**src/rtl/ddc_stream_arbiter.sv**
```systemverilog
// -----------------------------------------------------------------------------
// ddc_stream_arbiter
//
// Packet-granular round-robin arbiter. It shares one 128-bit AXI4-Stream DMA
// path among N_CH DDC channel streams. One channel is granted for exactly one
// packet of packet_length beats (0 is treated as 1). m_axis_tlast is generated
// on the final beat, and every beat is tagged with the channel index on
// m_axis_tuser. After each packet the arbiter spends one IDLE cycle
// re-arbitrating. The search starts just after the last served channel.
//
// Handshake contract: a beat transfers on a rising clock edge where
// m_axis_tvalid and m_axis_tready are both high. In STREAM the granted
// channel's valid/ready are wired straight through to the master side, with
// zero latency. Every non-granted channel sees tready = 0, and so does every
// channel while in IDLE.
//
// Optional feature (compile-time macro ARB_PKT_COUNT_EN):
//   defined   : pkt_count is a wrapping 32-bit count of completed packets
//               (tlast handshakes), cleared by reset.
//   undefined : pkt_count is tied to 0 and no counter is built.
//
// Parameters:
//   N_CH     number of input channels (2..8)
//   CH_W     channel index width, 2**CH_W >= N_CH
//   C_WIDTH  width of packet_length and of the beat counter
//
// Ports:
//   s_axis_aclk    clock for all logic
//   s_axis_areset  asynchronous active-high reset
//   packet_length  beats per packet, sampled when a grant is made
//   ch_enable      per-channel arbitration enable
//   s_axis_tdata   packed channel data, channel i at [128*i+127:128*i]
//   s_axis_tvalid  per-channel valid
//   s_axis_tready  per-channel ready
//   m_axis_tdata   output data (granted channel)
//   m_axis_tvalid  output valid
//   m_axis_tready  output ready
//   m_axis_tlast   last beat of the current packet
//   m_axis_tuser   index of the granted channel
//   busy           high while a packet is in progress
//   pkt_count      completed-packet counter (see ARB_PKT_COUNT_EN)
//   dbg_state      FSM state: 0 = IDLE, 1 = STREAM
// -----------------------------------------------------------------------------
module ddc_stream_arbiter #(
    parameter int N_CH    = 4,
    parameter int CH_W    = 2,
    parameter int C_WIDTH = 32
) (
    input  logic                  s_axis_aclk,
    input  logic                  s_axis_areset,
    input  logic [C_WIDTH-1:0]    packet_length,
    input  logic [N_CH-1:0]       ch_enable,
    input  logic [N_CH*128-1:0]   s_axis_tdata,
    input  logic [N_CH-1:0]       s_axis_tvalid,
    output logic [N_CH-1:0]       s_axis_tready,
    output logic [127:0]          m_axis_tdata,
    output logic                  m_axis_tvalid,
    input  logic                  m_axis_tready,
    output logic                  m_axis_tlast,
    output logic [CH_W-1:0]       m_axis_tuser,
    output logic                  busy,
    output logic [31:0]           pkt_count,
    output logic                  dbg_state
);

    typedef enum logic {
        IDLE   = 1'b0,
        STREAM = 1'b1
    } state_t;

    // After reset, last_grant points at the highest channel so that channel 0
    // is searched first.
    localparam logic [CH_W-1:0]    LAST_INIT = CH_W'(N_CH - 1);
    localparam logic [CH_W:0]      N_R       = (CH_W+1)'(N_CH);
    localparam logic [CH_W:0]      ONE_R     = (CH_W+1)'(1);
    localparam logic [C_WIDTH-1:0] ONE_C     = C_WIDTH'(1);

    state_t               state_q;
    logic [CH_W-1:0]      grant_q;
    logic [CH_W-1:0]      last_grant_q;
    logic [C_WIDTH-1:0]   len_q;
    logic [C_WIDTH-1:0]   cnt_q;
    logic [C_WIDTH-1:0]   len_d;

    logic [N_CH-1:0]      req;
    logic                 arb_hit;
    logic [CH_W-1:0]      arb_sel;
    logic [CH_W:0]        rank;
    logic [CH_W:0]        best_rank;

    logic                 in_stream;
    logic [127:0]         g_data;
    logic                 g_valid;
    logic                 last_beat;
    logic                 handshake;
    logic                 pkt_done;

    assign req       = s_axis_tvalid & ch_enable;
    assign in_stream = (state_q == STREAM);

    // A zero length would never produce tlast, so it is promoted to one beat.
    assign len_d = (packet_length == '0) ? ONE_C : packet_length;

    // Round-robin pick. Each channel gets a rank equal to its distance from
    // last_grant+1 (mod N_CH), and the requesting channel with the lowest rank
    // wins. Working with ranks keeps every vector select constant and also
    // handles N_CH values that are not a power of two.
    always_comb begin
        arb_hit   = 1'b0;
        arb_sel   = '0;
        best_rank = '0;
        rank      = '0;
        for (int i = 0; i < N_CH; i++) begin
            if (CH_W'(i) > last_grant_q) begin
                rank = (CH_W+1)'(i) - {1'b0, last_grant_q} - ONE_R;
            end else begin
                rank = (CH_W+1)'(i) + N_R - {1'b0, last_grant_q} - ONE_R;
            end
            if (req[i] && (!arb_hit || (rank < best_rank))) begin
                arb_hit   = 1'b1;
                arb_sel   = CH_W'(i);
                best_rank = rank;
            end
        end
    end

    // Granted-channel data/valid select. In IDLE the mux still follows grant_q.
    // Data is don't-care there, and valid is masked further down.
    always_comb begin
        g_data  = s_axis_tdata[127:0];
        g_valid = 1'b0;
        for (int i = 0; i < N_CH; i++) begin
            if (grant_q == CH_W'(i)) begin
                g_data  = s_axis_tdata[128*i +: 128];
                g_valid = s_axis_tvalid[i];
            end
        end
    end

    always_comb begin
        s_axis_tready = '0;
        for (int i = 0; i < N_CH; i++) begin
            s_axis_tready[i] = in_stream && (grant_q == CH_W'(i)) && m_axis_tready;
        end
    end

    // len_q is at least 1 whenever in_stream is high, so len_q - 1 never
    // underflows where it matters.
    assign last_beat = (cnt_q == (len_q - ONE_C));
    assign handshake = in_stream && g_valid && m_axis_tready;
    assign pkt_done  = handshake && last_beat;

    assign m_axis_tdata  = g_data;
    assign m_axis_tvalid = in_stream && g_valid;
    assign m_axis_tlast  = in_stream && g_valid && last_beat;
    assign m_axis_tuser  = grant_q;
    assign busy          = in_stream;
    assign dbg_state     = state_q;

    // Arbitration / packet FSM. A granted channel that drops tvalid simply
    // stalls the packet: there is no timeout and no preemption.
    always_ff @(posedge s_axis_aclk or posedge s_axis_areset) begin
        if (s_axis_areset) begin
            state_q      <= IDLE;
            grant_q      <= '0;
            last_grant_q <= LAST_INIT;
            len_q        <= '0;
            cnt_q        <= '0;
        end else begin
            case (state_q)
                IDLE: begin
                    if (arb_hit) begin
                        grant_q <= arb_sel;
                        len_q   <= len_d;
                        cnt_q   <= '0;
                        state_q <= STREAM;
                    end
                end
                STREAM: begin
                    if (handshake) begin
                        if (last_beat) begin
                            cnt_q        <= '0;
                            last_grant_q <= grant_q;
                            state_q      <= IDLE;
                        end else begin
                            cnt_q <= cnt_q + ONE_C;
                        end
                    end
                end
                default: state_q <= IDLE;
            endcase
        end
    end

`ifdef ARB_PKT_COUNT_EN
    logic [31:0] pkt_count_q;

    always_ff @(posedge s_axis_aclk or posedge s_axis_areset) begin
        if (s_axis_areset) begin
            pkt_count_q <= '0;
        end else if (pkt_done) begin
            pkt_count_q <= pkt_count_q + 32'd1;
        end
    end

    assign pkt_count = pkt_count_q;
`else
    logic unused_pkt_done;

    assign unused_pkt_done = pkt_done;
    assign pkt_count       = '0;
`endif

endmodule
```
**config.mk**
```make
export PLATFORM = asap7
export DESIGN_NAME = ddc_stream_arbiter
export DESIGN_NICKNAME = d
export VERILOG_FILES = /design/src/rtl/ddc_stream_arbiter.sv
export SDC_FILE = /design/constraint.sdc
export NUM_CORES = 1
export LEC_CHECK = 0
export BUFFER_PORTS_ARGS = -buffer_cell BUFx2_ASAP7_75t_R
export CORE_AREA = 2 2 22.9 23.1
export CORNER = TC
export CTS_BUF_LIST = BUFx8_ASAP7_75t_R
export CTS_CLUSTER_SIZE = 40
export DETAILED_ROUTE_END_ITERATION = 6
export DIE_AREA = 0 0 24.9 25.1
export GPL_ROUTABILITY_DRIVEN = 0
export PLACE_DENSITY = 0.71
export REMOVE_ABC_BUFFERS = 1
export SLEW_MARGIN = 20
export SYNTH_ARGS = -nofsm -noshare
export SYNTH_HDL_FRONTEND = slang
export SYNTH_SLANG_ARGS = --single-unit
```
**constraint.sdc**
```tcl
# times in ps, capacitances in fF
create_clock -name s_axis_aclk -period 523 [get_ports s_axis_aclk]
set_input_delay 78.45 -clock s_axis_aclk [delete_from_list [all_inputs] [get_ports s_axis_aclk]]
set_output_delay 78.45 -clock s_axis_aclk [all_outputs]
set_load 2 [all_outputs]
```
==> out/results.tsv, run 1 <==
metric	value	unit
hold_path_class	input port to register	
r2r_end	cnt_q[31]$_DFFE_PP0P_	
gr-usage-all-layers	0.150	
design_area	208	um^2
clock-skew-final	3.28	ps
p_per_area	2240	nW/um^2
worstReg2RegStart	len_q[4]$_DFFE_PP0P_	
crit_buf_inv	1	
relSlewSlack	0.397	
setup_viol	0	
crit_chain	AND5x2, AND5x2, XNOR2x2, OR3x1, OR5x1, OR4x1, OR5x1, NOR2x1, BUFx3	
synth_seq_cells	69	
synth_area_leader_cell	DFFASRHQNx1	
finalMaxSlewViolations	0	
rsz0062_at_grt	yes	
grt_max_degree	147	
dp_hpwl	7280	um
status	complete, no violations	
dp_worst_setup_slack	31.7	ps
die_area	625	um^2
io_pins	725	
place_inst	2259	
via_per_inst	7.48	
syn_area_per_cell	0.106	um^2
maxCapViolCount	0	
fp-row-count	77	
grt_pass1_vias	15300	
start_kind	register	
holdWs	48.4	ps
drive_above_1_share	0.668	
cts_tree	built	
area_delta_synth_final	37.7	%
synth_area_leaders	DFFASRHQNx1, AND2x2, AO21x1, OA21x2, OR2x2	
arrival	443	ps
cts-root-buf	BUFx8	
drtAntennaViolNets	0	
min_period_over_period	0.997	
netlist_instances	1426	
yosys.area.top_type_share	0.173	
die_h	25.1	um
r2r_setup_slack	29	ps
hold_buffers	0	
nets	2686	
setup_slack	1.62	ps
cp.required	445	ps
io_buffer_count	692	
worstSetupPathType	register to output pin	
cts_max_level	3	
layout_common_cells	BUFx2, AND2x2, AO21x1	
final_common_cell	BUFx2	
slowest_stage	DFFASRHQNx1	
die_w	24.9	um
placed_area	203	um^2
drt_iter0_markers	395	
totalWireLength	8330	um
netlist-cell-type-count	38	
fin_cells	2290	
fin_tns_setup	0	ps
grt_pass1_wl	11100	um
cts_sinks	69	
ff2ff_path_depth	9	
grt_overflow	0	
ys_seq_area_frac	0.173	
via_count	17100	
peakVddDrop	0.00172	V
diodes	0	
cts.clk_slew.worst_paths	15	ps
drt_drc_violations_left	0	
ys_warn_count	1	
p_leak	0.209	uW
cp_top_family	simple AND/OR/NAND/NOR gates	
core_area	433	um^2
cts_buffer_depth	2	
initial_core_util	0.349	
slowest_delay	62	ps
tightestPinTransition	193	ps
cts_buffers	9	
wl_per_cell	3.64	um
fill_cells	2418	
crit_path_end_kind	output pin	
insertion_delay	55	ps
crit_fanout	4	
netlist_area	151	um^2
drt-pass1-iter-count	4	
max_freq	1920	MHz
period_needed	521	ps
worstHoldEndpoint	len_q[27]$_DFFE_PP0P_	
finalHoldViolCount	0	
whs_path_depth	2	
holdCritStartpoint	packet_length[27]	
==> synthesized netlist by cell type (all sizes together) <==
cell type	number
OAI21	12
NAND3	3
AO21	280
TIEHI	1
XOR2	12
OR2	142
AO32	8
AO221	4
NOR3	1
AOI211	2
NAND2	42
AND3	31
TIELO	1
INV	45
AOI22	3
OR3	27
OA22	1
DFFASRHQN	69
OA31	1
BUF	139
AND2	290
AND5	14
AND4	25
AO222	1
XNOR2	31
OR4	20
NOR2	19
OA211	15
AOI21	8
OA21	168
OR5	11
==> cells by family (layout without fill, tap and decap cells) <==
kind of cell              Yosys count  after routing  synth area share
other                               2            101          0.000579
DFF                                69             69             0.173
buffers and inverters             184            795            0.0817
and+or+nand+nor                   625            625             0.377
xor gates and xnor gates           43             43            0.0456
AOI/OAI and AO/OA                 503            503             0.322
==> power breakdown <==
part | leakage, uW | switching [uW] | internal, uW
logic | 0.194 | 84.0 | 127
clock network | 0.00278 | 54.3 | 72.7
registers | 0.0125 | 5.84 | 122
==> cell type report <==
class	instances	area, um^2	area share
Clock inverter	5	0.233	0.00112
Timing Repair Buffer	734	56.1	0.270
Multi-Input combinational cell	1171	113	0.542
Sequential cell	69	26.2	0.126
Tie cell	101	4.42	0.0212
Clock buffer	11	1.92	0.00924
Tap cell	154	4.49	0.0216
Inverter	45	2.06	0.00987
==> timing repair <==
action / CTS / global route
pin swaps: 3 / 6
setup endpoints to repair: 1 / 1
resized for setup: 2 / 2
setup buffers: 10 / 2
==> sequential cells by signal, summed over array words and instances (netlist names) <==
| register | cells |
|---|---|
| m_axis_tuser | 2 |
| busy | 1 |
| len_q | 32 |
| cnt_q | 32 |
| last_grant_q | 2 |
==> per-layer routing <==
metal / GRT usage / up-vias / wire length (um)
M7: 0 / - / 0
M5: 0.122 / 12 / 1150
M3: 0.238 / 1728 / 3110
M6: 0.00479 / 6 / 28
M4: 0.134 / 540 / 1770
M1: - / 6183 / -
M2: 0.264 / 8650 / 2270
==> metrics by stage <==
stage / total power [uW] / util
3_5_place_dp: 340 / 0.468
2_1_floorplan: 231 / -
4_1_cts: 466 / 0.476
3_3_place_gp: 338 / 0.468
6_report: 467 / 0.480
5_1_grt: 481 / 0.480
==> worst max-delay path by stage <==
stage | slack [ps] | cells past startpoint | endpoint | from
2_1_floorplan | -1452 | 4 | m_axis_tdata[0] | m_axis_tuser[1]$_DFFE_PP0P_
3_3_place_gp | 35 | 9 | m_axis_tlast | len_q[3]$_DFFE_PP0P_
3_5_place_dp | 32 | 9 | m_axis_tlast | len_q[4]$_DFFE_PP0P_
4_1_cts | 0.1 | 9 | m_axis_tlast | len_q[3]$_DFFE_PP0P_
5_1_grt | -6 | 9 | m_axis_tlast | len_q[4]$_DFFE_PP0P_
6_report | 2 | 9 | m_axis_tlast | len_q[4]$_DFFE_PP0P_
No activity file was read; power rests on OpenSTA's default activity.
==> run 2, diff against run 1 <==
- PLACE_DENSITY: 0.71 -> 0.73
==> out/results.tsv, run 2 (synthesis gave the netlist of run 1 again) <==
metric	value	unit	change
status	complete, no violations		unchanged
cts_buffer_depth	2		unchanged
fp-row-count	77		unchanged
register_area	26.2	um^2	unchanged
final_common_cell	BUFx2		unchanged
start_kind	register		unchanged
wl_per_cell	3.57	um	was 3.64 um
cp_common_cell	OR5x1		
setup.worst_path.end	m_axis_tlast		unchanged
worstSetupPathType	register to output pin		unchanged
max_freq	1930	MHz	was 1920 MHz
tightestPinTransition	210	ps	was 193 ps
clock-skew-final	3.83	ps	was 3.28 ps
diodes	0		unchanged
p_per_area	2190	nW/um^2	was 2240 nW/um^2
grt_max_degree	257		was 147
crit_fanout	4		unchanged
cts-root-buf	BUFx8		unchanged
crit_chain	AND5x2, BUFx6f, AND4x1, XNOR2x2, OR3x1, OR5x1, OR4x1, OR5x1, NOR2x1, BUFx3		was AND5x2, AND5x2, XNOR2x2, OR3x1, OR5x1, OR4x1, OR5x1, NOR2x1, BUFx3
cp.required	445	ps	about the same
multi_input_area	113	um^2	about the same
rsz0062_at_grt	yes		unchanged
die_h	25.1	um	unchanged
die_area	625	um^2	unchanged
initial_core_util	0.349		unchanged
drive_above_1_share	0.669		was 0.668
slowest_stage	DFFASRHQNx1		unchanged
hold_path_class	input port to register		unchanged
p_sw_frac	0.310		was 0.309
final_util	0.481		was 0.480
insertion_delay	55	ps	about the same
fill_cells	2364		was 2418
intPower	315	uW	was 322 uW
reg_top3	cnt_q (32), len_q (32)		unchanged
die_w	24.9	um	unchanged
via_count	16900		was 17100
drt_iter0_markers	513		was 395
ff2ff_path_depth	11		was 9
cts.clk_slew.worst_paths	16	ps	was 15 ps
grt_pass1_vias	15000		was 15300
cts_sinks	69		unchanged
r2r_setup_slack	15	ps	was 29 ps
area_delta_synth_final	37.8	%	was 37.7%
grt_overflow	0		unchanged
seqPwrFrac	0.280		was 0.274
combPwrFrac	0.457		was 0.454
pwr-share-clk	0.263		was 0.272
nets	2688		was 2686
finalMaxSlewViolations	0		unchanged
gr-usage-all-layers	0.147		was 0.150
worstReg2RegStart	len_q[0]$_DFFE_PP0P_		was len_q[4]$_DFFE_PP0P_
p_leak	0.210	uW	was 0.209 uW
cts_buffers	9		unchanged
layout_common_cells	BUFx2, AND2x2, AO21x1		unchanged
maxCapViolCount	0		unchanged
io_buffer_count	692		unchanged
r2r_end	cnt_q[14]$_DFFE_PP0P_		was cnt_q[31]$_DFFE_PP0P_
via_per_inst	7.36		was 7.48
peakVddDrop	0.00119	V	was 0.00172 V
relSlewSlack	0.345		was 0.397
slowest_delay	62	ps	about the same
cts_max_level	3		unchanged
setup_viol	0		unchanged
io_pins	725		unchanged
min_period_over_period	0.992		was 0.997
drt-pass1-iter-count	5		was 4
core_area	433	um^2	unchanged
crit_path_end_kind	output pin		unchanged
drtAntennaViolNets	0		unchanged
drt_drc_violations_left	0		unchanged
arrival	441	ps	was 443 ps
dp_hpwl	7090	um	was 7280 um
period_needed	519	ps	was 521 ps
totalWireLength	8170	um	was 8330 um
finalHoldViolCount	0		unchanged
fin_tns_setup	0	ps	unchanged
power_switching	142	uW	was 144 uW
cts_tree	built		unchanged
crit_path_start	len_q[0]$_DFFE_PP0P_		was len_q[4]$_DFFE_PP0P_
grt_pass1_wl	10800	um	was 11100 um
run 2: worst max-delay path: cells and delay by family (launching register included):
family                 cells  cell delay, ps
AND/OR/NAND/NOR            7             240
flip-flops                 1              62
buffers and inverters      2              44
XOR/XNOR                   1              38
run 2: how the worst min path moves through the flow:
stage / start / end / slack, ps / depth (start not counted)
detailed placement: busy$_DFF_PP0_ / busy$_DFF_PP0_ / 72 / 1
global placement: busy$_DFF_PP0_ / busy$_DFF_PP0_ / 71 / 1
CTS: packet_length[29] / len_q[29]$_DFFE_PP0P_ / 48 / 2
floorplan: busy$_DFF_PP0_ / busy$_DFF_PP0_ / 66 / 1
global route: packet_length[15] / len_q[15]$_DFFE_PP0P_ / 46 / 2
finish: packet_length[29] / len_q[29]$_DFFE_PP0P_ / 47 / 2
run 2: per-layer routing:
| layer | global-route usage | routed length [um] | vias up |
|---|---|---|---|
| M1 | - | - | 6184 |
| M2 | 0.256 | 2200 | 8471 |
| M3 | 0.230 | 3020 | 1643 |
| M4 | 0.129 | 1730 | 531 |
| M5 | 0.122 | 1160 | 18 |
| M6 | 0.00889 | 54 | 6 |
| M7 | 0 | 0 | - |
run 2: stage by stage:
| stage | cells | hold WS (ps) | cell area, um^2 | worst slack (ps) | total power (uW) |
|---|---|---|---|---|---|
| final | 2289 | 47.3 | 208 | 4.02 | 457 |
| after global routing | 2289 | 46.5 | 208 | -4.71 | 471 |
| after CTS | 2281 | 48.3 | 206 | 3.88 | 456 |
| after detailed placement | 2259 | 72.5 | 203 | 27.2 | 338 |
| after global placement | 2259 | 70.9 | 203 | 27.2 | 336 |
| after floorplan | 1386 | 65.6 | 145 | -1452 | 231 |
run 2: cell type report:
class | instances | area share
multi-input combinational | 1171 | 0.541
tie | 101 | 0.0212
inverter | 45 | 0.00986
tap | 154 | 0.0215
clock inverter | 3 | 0.000839
timing repair buffer | 736 | 0.271
clock buffer | 10 | 0.00839
sequential | 69 | 0.125
run 2: power groups by stage:
stage                     logic, uW  registers (uW)  clock network (uW)
after global placement          206             130                   0
after CTS                       208             128                 120
final                           209             128                 120
after global routing            217             128                 125
after detailed placement        207             131                   0
after floorplan                 101             130                   0
run 2: repair_timing:
action,CTS,global route
setup endpoints to repair,1,56
gates cloned,0,2
pin swaps,4,2
setup buffers,9,3
resized for setup,3,2
hold buffers,0,0
